## config.mk

```make
export PLATFORM = ihp-sg13g2
export DESIGN_NAME = apb_master_bridge_flat
export DESIGN_NICKNAME = d
export VERILOG_FILES = /design/src/rtl/apb_pkg.sv /design/src/rtl/apb_master_bridge_if.sv /design/src/rtl/apb_timeout_timer.sv /design/src/rtl/apb_master_bridge.sv /design/src/flat_wrapper.sv
export SDC_FILE = /design/constraint.sdc
export NUM_CORES = 1
export LEC_CHECK = 0
export BUFFER_PORTS_ARGS = -buffer_cell sg13g2_buf_4
export CORE_UTILIZATION = 55
export DETAILED_ROUTE_END_ITERATION = 12
export PLACE_DENSITY = 0.88
export SETUP_SLACK_MARGIN = 0.3
export SYNTH_ARGS = -nofsm -noshare
export SYNTH_HDL_FRONTEND = slang
export SYNTH_SLANG_ARGS = --single-unit
```

## constraint.sdc

```tcl
create_clock -name PCLK -period 2.6 [get_ports PCLK]
set_input_delay 0.13 -clock PCLK [delete_from_list [all_inputs] [get_ports PCLK]]
set_output_delay 0.13 -clock PCLK [all_outputs]
set_load 0.01 [all_outputs]
```

## src/rtl/apb_pkg.sv

```systemverilog
// Shared types and default sizing for the APB master bridge.
package apb_pkg;

    localparam int unsigned DEFAULT_ADDR_WIDTH     = 32;
    localparam int unsigned DEFAULT_DATA_WIDTH     = 32;
    localparam int unsigned DEFAULT_TIMEOUT_CYCLES = 255;
    localparam int unsigned TIMER_WIDTH            = 16;

    typedef enum logic [1:0] {
        IDLE   = 2'd0,
        SETUP  = 2'd1,
        ACCESS = 2'd2,
        RESP   = 2'd3
    } apb_state_e;

endpackage

```

## src/rtl/apb_master_bridge_if.sv

```systemverilog
// Command/response handshake plus APB bus signals seen by the bridge.
interface apb_master_bridge_if
    import apb_pkg::*;
#(
    parameter int unsigned ADDR_WIDTH = DEFAULT_ADDR_WIDTH,
    parameter int unsigned DATA_WIDTH = DEFAULT_DATA_WIDTH
);
    // Command side
    logic                  cmd_valid;
    logic                  cmd_ready;
    logic                  cmd_write;
    logic [ADDR_WIDTH-1:0] cmd_addr;
    logic [DATA_WIDTH-1:0] cmd_wdata;

    // Response side
    logic                  rsp_valid;
    logic                  rsp_ready;
    logic [DATA_WIDTH-1:0] rsp_rdata;
    logic                  rsp_err;
    logic                  rsp_timeout;

    // APB side
    logic [ADDR_WIDTH-1:0] PADDR;
    logic                  PWRITE;
    logic [DATA_WIDTH-1:0] PWDATA;
    logic                  PSEL;
    logic                  PENABLE;
    logic [DATA_WIDTH-1:0] PRDATA;
    logic                  PREADY;
    logic                  PSLVERR;

    // The bridge itself
    modport master (
        input  cmd_valid, cmd_write, cmd_addr, cmd_wdata, rsp_ready,
        input  PRDATA, PREADY, PSLVERR,
        output cmd_ready, rsp_valid, rsp_rdata, rsp_err, rsp_timeout,
        output PADDR, PWRITE, PWDATA, PSEL, PENABLE
    );

    // Requester plus APB completer, i.e. everything around the bridge
    modport slave (
        output cmd_valid, cmd_write, cmd_addr, cmd_wdata, rsp_ready,
        output PRDATA, PREADY, PSLVERR,
        input  cmd_ready, rsp_valid, rsp_rdata, rsp_err, rsp_timeout,
        input  PADDR, PWRITE, PWDATA, PSEL, PENABLE
    );

endinterface

```

## src/rtl/apb_timeout_timer.sv

```systemverilog
// Wait-state counter for the ACCESS phase; flags the cycle that reaches the limit.
module apb_timeout_timer
    import apb_pkg::*;
#(
    parameter int unsigned WIDTH = TIMER_WIDTH
) (
    input  logic             PCLK,
    input  logic             PRESET,
    input  logic             clear,
    input  logic             enable,
    input  logic [WIDTH-1:0] limit,
    output logic             expired
);

    localparam logic [WIDTH:0] ONE = (WIDTH + 1)'(1);

    logic [WIDTH-1:0] count_q;
    logic [WIDTH:0]   count_inc;

    // Extra bit keeps the compare honest when the limit sits at the top of the range.
    assign count_inc = {1'b0, count_q} + ONE;

    // Expires on the stalled cycle that would bring the count up to the limit.
    assign expired = enable && (count_inc >= {1'b0, limit});

    // Count stalled ACCESS cycles; restart ahead of every ACCESS phase.
    always_ff @(posedge PCLK) begin
        if (PRESET || clear) begin
            count_q <= '0;
        end else if (enable) begin
            count_q <= count_inc[WIDTH-1:0];
        end
    end

endmodule

```

## src/rtl/apb_master_bridge.sv

```systemverilog
// Single-outstanding command/response to APB master bridge with wait-state timeout.
module apb_master_bridge
    import apb_pkg::*;
#(
    parameter int unsigned ADDR_WIDTH     = DEFAULT_ADDR_WIDTH,
    parameter int unsigned DATA_WIDTH     = DEFAULT_DATA_WIDTH,
    parameter int unsigned TIMEOUT_CYCLES = DEFAULT_TIMEOUT_CYCLES
) (
    input  logic                PCLK,
    input  logic                PRESET,
    apb_master_bridge_if.master bus
);

    localparam logic [TIMER_WIDTH-1:0] TIMEOUT_LIMIT = TIMER_WIDTH'(TIMEOUT_CYCLES);

    apb_state_e state_q, state_d;

    logic                  cmd_ready_q;
    logic                  psel_q;
    logic                  penable_q;
    logic                  pwrite_q;
    logic [ADDR_WIDTH-1:0] paddr_q;
    logic [DATA_WIDTH-1:0] pwdata_q;
    logic                  rsp_valid_q;
    logic [DATA_WIDTH-1:0] rsp_rdata_q;
    logic                  rsp_err_q;
    logic                  rsp_timeout_q;

    logic timer_clear;
    logic timer_enable;
    logic timer_expired;

    apb_timeout_timer #(
        .WIDTH (TIMER_WIDTH)
    ) u_timer (
        .PCLK    (PCLK),
        .PRESET  (PRESET),
        .clear   (timer_clear),
        .enable  (timer_enable),
        .limit   (TIMEOUT_LIMIT),
        .expired (timer_expired)
    );

    // Next-state decode; PREADY takes priority over expiry in ACCESS.
    always_comb begin
        state_d      = state_q;
        timer_clear  = (state_q == SETUP);
        timer_enable = (state_q == ACCESS) && !bus.PREADY;
        unique case (state_q)
            IDLE:    if (bus.cmd_valid && cmd_ready_q) state_d = SETUP;
            SETUP:   state_d = ACCESS;
            ACCESS:  if (bus.PREADY || timer_expired) state_d = RESP;
            RESP:    if (bus.rsp_ready) state_d = IDLE;
            default: state_d = IDLE;
        endcase
    end

    // State register.
    always_ff @(posedge PCLK) begin
        if (PRESET) begin
            state_q <= IDLE;
        end else begin
            state_q <= state_d;
        end
    end

    // Registered outputs, decoded from the next state so they line up with it.
    always_ff @(posedge PCLK) begin
        if (PRESET) begin
            cmd_ready_q   <= 1'b1;
            psel_q        <= 1'b0;
            penable_q     <= 1'b0;
            pwrite_q      <= 1'b0;
            paddr_q       <= '0;
            pwdata_q      <= '0;
            rsp_valid_q   <= 1'b0;
            rsp_rdata_q   <= '0;
            rsp_err_q     <= 1'b0;
            rsp_timeout_q <= 1'b0;
        end else begin
            cmd_ready_q <= (state_d == IDLE);
            psel_q      <= (state_d == SETUP) || (state_d == ACCESS);
            penable_q   <= (state_d == ACCESS);
            rsp_valid_q <= (state_d == RESP);

            // Request fields only move on an accepted command.
            if ((state_q == IDLE) && bus.cmd_valid && cmd_ready_q) begin
                paddr_q  <= bus.cmd_addr;
                pwrite_q <= bus.cmd_write;
                pwdata_q <= bus.cmd_wdata;
            end

            if (state_q == ACCESS) begin
                if (bus.PREADY) begin
                    rsp_rdata_q   <= pwrite_q ? '0 : bus.PRDATA;
                    rsp_err_q     <= bus.PSLVERR;
                    rsp_timeout_q <= 1'b0;
                end else if (timer_expired) begin
                    rsp_rdata_q   <= '0;
                    rsp_err_q     <= 1'b1;
                    rsp_timeout_q <= 1'b1;
                end
            end
        end
    end

    assign bus.cmd_ready   = cmd_ready_q;
    assign bus.PSEL        = psel_q;
    assign bus.PENABLE     = penable_q;
    assign bus.PWRITE      = pwrite_q;
    assign bus.PADDR       = paddr_q;
    assign bus.PWDATA      = pwdata_q;
    assign bus.rsp_valid   = rsp_valid_q;
    assign bus.rsp_rdata   = rsp_rdata_q;
    assign bus.rsp_err     = rsp_err_q;
    assign bus.rsp_timeout = rsp_timeout_q;

endmodule
```

## src/flat_wrapper.sv

```systemverilog
// flat-port wrapper written by rule: the top's interface ports become plain ports
module apb_master_bridge_flat import apb_pkg::*;
#(
    parameter int unsigned ADDR_WIDTH     = DEFAULT_ADDR_WIDTH,
    parameter int unsigned DATA_WIDTH     = DEFAULT_DATA_WIDTH,
    parameter int unsigned TIMEOUT_CYCLES = DEFAULT_TIMEOUT_CYCLES
)
  (PCLK, PRESET, bus_cmd_valid, bus_cmd_write, bus_cmd_addr, bus_cmd_wdata, bus_rsp_ready, bus_PRDATA, bus_PREADY, bus_PSLVERR, bus_cmd_ready, bus_rsp_valid, bus_rsp_rdata, bus_rsp_err, bus_rsp_timeout, bus_PADDR, bus_PWRITE, bus_PWDATA, bus_PSEL, bus_PENABLE);
  apb_master_bridge_if #(.ADDR_WIDTH(ADDR_WIDTH), .DATA_WIDTH(DATA_WIDTH)) bus_i ();
  input  logic PCLK;
  input  logic PRESET;
  input wire logic [$bits(bus_i.cmd_valid)-1:0] bus_cmd_valid;
  input wire logic [$bits(bus_i.cmd_write)-1:0] bus_cmd_write;
  input wire logic [$bits(bus_i.cmd_addr)-1:0] bus_cmd_addr;
  input wire logic [$bits(bus_i.cmd_wdata)-1:0] bus_cmd_wdata;
  input wire logic [$bits(bus_i.rsp_ready)-1:0] bus_rsp_ready;
  input wire logic [$bits(bus_i.PRDATA)-1:0] bus_PRDATA;
  input wire logic [$bits(bus_i.PREADY)-1:0] bus_PREADY;
  input wire logic [$bits(bus_i.PSLVERR)-1:0] bus_PSLVERR;
  output wire logic [$bits(bus_i.cmd_ready)-1:0] bus_cmd_ready;
  output wire logic [$bits(bus_i.rsp_valid)-1:0] bus_rsp_valid;
  output wire logic [$bits(bus_i.rsp_rdata)-1:0] bus_rsp_rdata;
  output wire logic [$bits(bus_i.rsp_err)-1:0] bus_rsp_err;
  output wire logic [$bits(bus_i.rsp_timeout)-1:0] bus_rsp_timeout;
  output wire logic [$bits(bus_i.PADDR)-1:0] bus_PADDR;
  output wire logic [$bits(bus_i.PWRITE)-1:0] bus_PWRITE;
  output wire logic [$bits(bus_i.PWDATA)-1:0] bus_PWDATA;
  output wire logic [$bits(bus_i.PSEL)-1:0] bus_PSEL;
  output wire logic [$bits(bus_i.PENABLE)-1:0] bus_PENABLE;
  assign bus_i.cmd_valid = bus_cmd_valid;
  assign bus_i.cmd_write = bus_cmd_write;
  assign bus_i.cmd_addr = bus_cmd_addr;
  assign bus_i.cmd_wdata = bus_cmd_wdata;
  assign bus_i.rsp_ready = bus_rsp_ready;
  assign bus_i.PRDATA = bus_PRDATA;
  assign bus_i.PREADY = bus_PREADY;
  assign bus_i.PSLVERR = bus_PSLVERR;
  assign bus_cmd_ready = bus_i.cmd_ready;
  assign bus_rsp_valid = bus_i.rsp_valid;
  assign bus_rsp_rdata = bus_i.rsp_rdata;
  assign bus_rsp_err = bus_i.rsp_err;
  assign bus_rsp_timeout = bus_i.rsp_timeout;
  assign bus_PADDR = bus_i.PADDR;
  assign bus_PWRITE = bus_i.PWRITE;
  assign bus_PWDATA = bus_i.PWDATA;
  assign bus_PSEL = bus_i.PSEL;
  assign bus_PENABLE = bus_i.PENABLE;
  apb_master_bridge #(.ADDR_WIDTH(ADDR_WIDTH), .DATA_WIDTH(DATA_WIDTH), .TIMEOUT_CYCLES(TIMEOUT_CYCLES)) u_core (.PCLK(PCLK), .PRESET(PRESET), .bus(bus_i));
endmodule
```

# Yosys cells after proc, flatten, opt, wreduce, memory -nomap -nowiden
# Cells that the tools add are included.
# totals
regBits	121
latchBits	0
mem_bits_rw	0
romBits	0
input_bits	103
out_inout_bits	103
wordCells	43
mem_count	0
# op_classes
add_sub_neg	1
mul	0
div	0
magnitude_cmp	1
n_eq_ne	6
n_shift	0
mux	10
bitwise	0
reduce_logical	13
# ops
op	n
32-bit two-way mux	3
16-bit by 1-bit adder with 17-bit output, second input constant	1
17-bit by 8-bit >= comparator with 1-bit output, second input constant	1
2-bit equality test, second input constant	4
2-bit one-hot mux with 4 select lines	1
2-bit two-way mux	3
1-bit logical AND	5
2-bit by 1-bit equality test with 1-bit output, second input constant	2
2-bit zero test	2
1-bit logical OR	3
1-bit two-way mux	3
2-bit AND reduction	1
2-bit nonzero test	1
1-bit zero test	1

# Longest topological paths before layout
# Gate-level depths: netlist (run 1).
# logic_depth
depth_word	8
mapped_depth	7

# Hierarchy
# Synthesis (run 1) repeated with hierarchy kept, for this count alone.
# hier_totals
cells_unflattened	717
hier_area_um2	12568.2
# modules_own_cells
module	instances	cells_per_inst	area_each_um2	seq_area_each_um2
apb_master_bridge	1	504	9875.8	5143.8
apb_timeout_timer	1	213	2692.4	783.8

# Worst setup path before layout (run 1)
# Ideal clock, no wire load.
# synth_path
path_type	reg2reg
startpoint	reg u_core.state_q[1]
endpoint	reg u_core.u_timer.count_q[15]
arrival_time_ns	0.925
t_required_ns	2.478
slack_ns	1.554
stages_incl_launch_ff	6
path_buffers	1
path_cell_list	dfrbpq_1 > buf_16 > nor2b_2 > nand4_1 > nor3_1 > mux2_1
# synth_between
elab_chain_len	2
word_cells_on_any_way	4
classes_between	eq/ne (2); reduce/logical (2)
# synth_lines
element	line_no	source
start: declaration	apb_master_bridge.sv:16	apb_state_e state_q, state_d;
start signal: assignment	apb_master_bridge.sv:63	state_q <= state_d;
2-bit equality test or 2-bit by 1-bit equality test with 1-bit output (tied branches)	apb_master_bridge.sv:48, apb_master_bridge.sv:47	
1-bit logical AND or 1-bit logical OR (tied branches)	apb_master_bridge.sv:48, apb_timeout_timer.sv:28	
end signal: assignment	apb_timeout_timer.sv:31	count_q <= count_inc[WIDTH-1:0];
end: declaration	apb_timeout_timer.sv:17	logic [WIDTH-1:0] count_q;
# Several ways; a longest one is shown, not always the timed one.
# A chain may end at the register's enable or synchronous reset.

# Final worst setup path (run 1)
# layout_path
startpoint	reg u_core.state_q[0]
endpoint	reg u_core.pwdata_q[27] (netlist: u_core.bus.PWDATA[27])
# layout_between
elab_chain_len	3
# layout_lines
element	line_no	source
2-bit zero test	apb_master_bridge.sv:87	if ((state_q == IDLE) && bus.cmd_valid && cmd_ready_q) begin
1-bit logical AND (2 in a row)	apb_master_bridge.sv:87	
end signal: assignment	apb_master_bridge.sv:90	pwdata_q <= bus.cmd_wdata;
end: declaration	apb_master_bridge.sv:23	logic [DATA_WIDTH-1:0] pwdata_q;
# Every way passes these cells.

==> results of run 1 <==
report_power, final:
part	total [mW]	internal, mW	switching (mW)
Clock	1.57	0.922	0.650
Combinational	0.704	0.340	0.364
Sequential	2.74	2.68	0.0601
sequential cells by signal, summed over array words and instances, names as in the netlist:
signal,flops
u_core.bus.PSEL,1
u_core.bus.rsp_rdata,32
u_core.bus.rsp_timeout,1
u_core.bus.rsp_err,1
u_core.bus.PWDATA,32
u_core.state_q,2
u_core.u_timer.count_q,16
u_core.bus.PENABLE,1
u_core.bus.PWRITE,1
u_core.bus.PADDR,32
u_core.bus.cmd_ready,1
u_core.bus.rsp_valid,1
kinds of logic after synthesis:
logic type,Yosys count,synth area share
simple gates,273,0.220
flops,121,0.604
compound gates,112,0.106
buf+inv,48,0.0459
xor+xnor,7,0.0104
mux,7,0.0129
other cells,1,0.000740
worst register-to-register path, stage delays in order (launching register included):
cell	delay [ps]
dfrbpq_1	230
buf_1	190
or3_2	200
buf_1	250
buf_1	250
nand2_1	110
a21oi_1	90
dlygate4sd3_1	380
layout by cell type, fill, tap and decap left out, drive strengths merged, types with 4 or more instances in the layout:
cell,synthesis,final
dlygate4sd3,0,102
nor2,23,23
tiehi,1,121
inv,7,14
nor3,12,12
buf,41,301
dfrbpq,121,121
o21ai,37,37
xnor2,4,4
nand3,5,5
mux2,7,7
and2,9,9
nand4,4,4
a21oi,70,70
nand2,202,202
layout make-up:
type	instances	area [um^2]
clock inverter	7	38.1
fill	273	940
multi-input combinational	399	3430
clock buffer	49	856
tie	121	878
inverter	7	38.1
timing repair buffer	354	4980
sequential	121	5930
metrics by stage:
stage	setup WS (ps)	hold slack, ps	instance area [um^2]	cells	power, mW
after floorplan	1550	216	10700	689	2.98
after global placement	1240	276	13600	900	3.25
after detailed placement	1170	283	13600	900	3.27
after CTS	966	230	16100	1058	4.83
after global routing	683	219	16100	1058	5.14
final	780	259	16100	1058	5.01
per-layer routing:
| metal | track usage | up-vias | wire length, um |
|---|---|---|---|
| Metal2 | 0.497 | 3315 | 18500 |
| Metal4 | 0.0463 | 19 | 5550 |
| Metal3 | 0.236 | 665 | 14700 |
| Metal1 | - | 2818 | - |
| Metal5 | 0 | - | 80 |
timing repair:
item / 4_1_cts / 5_1_grt
setup buffers: 0 / 0
hold buffers: 102 / 0
hold endpoints to repair: 104 / 0
worst paths after layout:
kind | end | startpoint | cells after the start
setup reg to reg | u_core.bus.PWDATA[27] | u_core.state_q[0] | 7
setup / recovery | u_core.bus.PWDATA[27] | u_core.state_q[0] | 7
hold / removal | u_core.bus.rsp_rdata[12] | bus_PRDATA[12] | 4
hold reg to reg | u_core.bus.PWDATA[10] | u_core.bus.PWDATA[10] | 2
==> results.sh, run 1 <==
export IMPL_finClkSkew_ps=11.1
export IMPL_die_x_um=169
export IMPL_synth_largest_area_cell="dfrbpq_1"
export IMPL_diodes=0
export IMPL_grt_use_total=0.185
export IMPL_initial_core_util=0.574
export IMPL_tritoncts="done"
export IMPL_path_delay_family="buffers and inverters"
export IMPL_tightest_slew_ps=386
export IMPL_synthCells=569
export IMPL_grt_pass1_wl_um=56700
export IMPL_drv_fanout=1
export IMPL_tap_cells=0
export IMPL_cts_made_buffers=49
export IMPL_synthDistinctLibCells=34
export IMPL_violations="fanout limit"
export IMPL_yosysSeqAreaShare=0.604
export IMPL_path_clk_slew_ps=40
export IMPL_critPathMostFrequentCell="buf_1"
export IMPL_arrival_ps=2120
export IMPL_first_pass_iters=5
export IMPL_syn_cell_area_um2=9810
export IMPL_fp_dieH_um=169
export IMPL_ys_ff_latch=121
export IMPL_synth_top_cell_area_share=0.604
export IMPL_antenna_found_initial=0
export IMPL_route_detailed_drc=0
export IMPL_synth_most_common_cell="nand2_1"
export IMPL_crit_type="reg2reg"
export IMPL_cts_resized=0
export IMPL_placementRows=34
export IMPL_tns_ps=0
export IMPL_io_buffer_count=205
export IMPL_grt_pass1_vias=6621
export IMPL_path_max_fanout=8
export IMPL_finalCriticalPeriod_ps=1820
export IMPL_ys_warn_count=1
export IMPL_synthTopCellsByArea="dfrbpq_1, nand2_1, a21oi_1"
export IMPL_setup_viol=0
export IMPL_boundaryPins=206
export IMPL_rsz0062_at_grt="no"
export IMPL_clock_path_buffers=3
export IMPL_ant_nets=0
export IMPL_dp_hpwl_um=19000
export IMPL_syn_area_per_cell_um2=17.2
export IMPL_core_um2=17100
export IMPL_hold_violations=0
export IMPL_critPathCaptureType="register"
export IMPL_drtIter0Drc=741
export IMPL_viasPerCell=6.44
export IMPL_crit_buf_inv=4
export IMPL_cts_sinks=121
export IMPL_finalMaxSlewViolations=0
export IMPL_syn_to_final_growth_pct=64.6
export IMPL_vias=6817
export IMPL_post_route_util=0.945
export IMPL_path_cells="buf_1 -> or3_2 -> buf_1 -> buf_1 -> nand2_1 -> a21oi_1 -> dlygate4sd3_1"
export IMPL_insertion_delay_ps=430
export IMPL_htree_levels=5
export IMPL_maxSlewHeadroom=0.846
export IMPL_finalCritPeriodShare=0.700
export IMPL_synth_common_cells="nand2_1, dfrbpq_1, a21oi_1"
export IMPL_critPathLaunchType="register"
export IMPL_fp_dieArea_um2=28400
export IMPL_peakVddDrop_uv=7720
export IMPL_hp_class="in2reg"
export IMPL_finalWeightedCongestion=0.566
export IMPL_crit_slowest_cell="dlygate4sd3_1"
export IMPL_status="complete, but fails checks"
export IMPL_routed_wl_um=38800
export IMPL_fmax_mhz=549
export IMPL_max_stage_delay_ps=380
export IMPL_finalNetCount=1156
export IMPL_ys_flop_type="dfrbpq_1"
export IMPL_cellPowerDensity_nw_per_um2=310
export IMPL_grt_remaining_overflow=0
export IMPL_power_leakage_nw=264
export IMPL_cts_root_buf="buf_4"
export IMPL_drv_cap=0
export IMPL_cp_required_ps=2900
export IMPL_final_layout_size_suffix_gt1_frac=0.247
export IMPL_grt_max_degree=17
export IMPL_r2r_slack_ps=780
export IMPL_wl_per_cell_um=36.7
Note: power is estimated with default switching activity, not from simulation.
==> inputs of run 2 (changes only) <==
--- a/config.mk
+++ b/config.mk
@@ -6,9 +6,9 @@
 export NUM_CORES = 1
 export LEC_CHECK = 0
 export BUFFER_PORTS_ARGS = -buffer_cell sg13g2_buf_4
-export CORE_UTILIZATION = 55
+export CORE_UTILIZATION = 51
 export DETAILED_ROUTE_END_ITERATION = 12
-export PLACE_DENSITY = 0.88
+export PLACE_DENSITY = 0.82
 export SETUP_SLACK_MARGIN = 0.3
 export SYNTH_ARGS = -nofsm -noshare
 export SYNTH_HDL_FRONTEND = slang
==> constraint.sdc (replaced) <==
create_clock -name PCLK -period 1.7 [get_ports PCLK]
set_input_delay 0.085 -clock PCLK [delete_from_list [all_inputs] [get_ports PCLK]]
set_output_delay 0.085 -clock PCLK [all_outputs]
set_load 0.01 [all_outputs]
==> run 2 against run 1 <==
Compared with the run above:
- the run still ends with fanout limit unresolved
- clock skew is 3.2 ps higher
- final cell count is 1.7% higher
- utilization is 7.6 points lower
- worst hold slack worse by 73 ps
- clock-buffer cell count stayed put
- combinational power is 49% higher
- global-route usage is 4.5 points lower
- routed wire length is 18% lower
- die area is 6.2% higher
- sequential power is 53% higher
- largest power group unchanged
- highest routed layer unchanged
==> results.sh, run 2 (synthesized netlist as in run 1, its figures left out) <==
export IMPL_cellPowerDensity_nw_per_um2=462
export IMPL_wl_metal2_um=16800
export IMPL_placementRows=36
export IMPL_cts_sinks=121
export IMPL_antenna_found_initial=0
export IMPL_placed_area_um2=13600
export IMPL_routed_wl_um=31800
export IMPL_fp_dieH_um=174
export IMPL_critPathCaptureType="register"
export IMPL_violations="fanout limit"
export IMPL_ant_nets=0
export IMPL_holdCritStartpoint="PRESET"
export IMPL_route_detailed_drc=0
export IMPL_wl_per_cell_um=29.5
export IMPL_arrival_ps=1630
export IMPL_dp_cells=906
export IMPL_clock_path_buffers=3
export IMPL_dp_hpwl_um=19600
export IMPL_viasPerCell=5.71
export IMPL_fmax_mhz=746
export IMPL_final_layout_size_suffix_gt1_frac=0.254
export IMPL_finalWeightedCongestion=0.603
export IMPL_hold_violations=0
export IMPL_first_pass_iters=4
export IMPL_pre_cts_ws_ps=335
export IMPL_instances_no_fill=1076
export IMPL_finClkSkew_ps=14.3
export IMPL_diodes=0
export IMPL_finalCriticalPeriod_ps=1340
export IMPL_layout_common_cells="buf_4, nand2_1, tiehi"
export IMPL_finalMaxSlewViolations=0
export IMPL_initial_core_util=0.522
export IMPL_tns_ps=0
export IMPL_dr_max_layer_used="Metal5"
export IMPL_drv_cap=0
export IMPL_hp_class="in2reg"
export IMPL_setup_viol=0
export IMPL_power_leakage_nw=339
export IMPL_grt_remaining_overflow=0
export IMPL_route_metal3_wl_um=12400
export IMPL_fp_dieArea_um2=30200
export IMPL_path_max_fanout=8
export IMPL_grt_pass1_vias=6115
export IMPL_finalWorstSetupSlack_ps=360
export IMPL_layout_commonest_cell="buf_4"
export IMPL_insertion_delay_ps=430
export IMPL_wl_metal4_um=2370
export IMPL_grt_max_degree=17
export IMPL_die_x_um=174
export IMPL_core_um2=18800
export IMPL_cts_made_buffers=49
export IMPL_status="complete, but fails checks"
export IMPL_finalPower_mw=7.56
export IMPL_cts_root_buf="buf_4"
export IMPL_maxSlewHeadroom=0.867
export IMPL_crit_type="reg2reg"
export IMPL_r2r_start="u_core.state_q[1]"
export IMPL_tightest_slew_ps=333
export IMPL_path_clk_slew_ps=40
export IMPL_tap_cells=0
export IMPL_drv_fanout=1
export IMPL_grt_pass1_wl_um=47300
export IMPL_final_cell_area_um2=16300
export IMPL_drtIter0Drc=539
export IMPL_startpoint="u_core.state_q[1]"
export IMPL_htree_levels=5
export IMPL_holdWs_ps=186
export IMPL_tritoncts="done"
export IMPL_cp_required_ps=1990
export IMPL_fill_cells=520
export IMPL_grt_use_total=0.140
export IMPL_rsz0062_at_grt="no"
export IMPL_critPathLaunchType="register"
export IMPL_boundaryPins=206
export IMPL_finalNetCount=1174
export IMPL_vias=6139
export IMPL_peakVddDrop_uv=5870
export IMPL_finalCritPeriodShare=0.788
export IMPL_post_route_util=0.869
export IMPL_io_buffer_count=205
export IMPL_syn_to_final_growth_pct=66.6
-- run 2: final timing paths --
kind,end,slack (ps),cells past startpoint
setup / recovery,u_core.bus.PADDR[21],360,7
hold / removal,u_core.bus.PADDR[31],190,3
setup reg to reg,u_core.bus.PADDR[21],360,7
hold reg to reg,u_core.bus.rsp_rdata[3],300,2
-- run 2: report_power, final --
part | internal, mW | switching (mW)
Clock | 1.41 | 0.917
Combinational | 0.548 | 0.505
Sequential | 4.10 | 0.0839
Total | 6.05 | 1.51
-- run 2: layout make-up --
type                            instances  area (um^2)  share of cell area
Sequential cell                       121         5930               0.363
Timing Repair Buffer                  372         5170               0.316
Multi-Input combinational cell        399         3440               0.210
Tie cell                              121          878              0.0537
Clock buffer                           49          856              0.0524
Clock inverter                          7         38.1             0.00233
Inverter                                7         38.1             0.00233
-- run 2: timing repair --
action / 4_1_cts / 5_1_grt
hold buffers: 105 / 0
setup buffers: 0 / 9
endpoints found under the setup margin: 0 / 76
hold endpoints to repair: 104 / 0
resized for setup: 0 / 8
-- run 2: worst max-delay path, cell delays in order (launching register included) --
cell	delay [ps]
dfrbpq_1	200
buf_4	110
nor3_2	150
buf_2	120
buf_1	80
nand2_1	50
dlygate4sd3_1	380
a21oi_1	110
-- run 2: per-layer routing --
layer | global-route usage | vias to the layer above
Metal2 | 0.372 | 2962
Metal3 | 0.190 | 313
Metal1 | - | 2851
Metal5 | 0.00185 | -
Metal4 | 0.0212 | 13
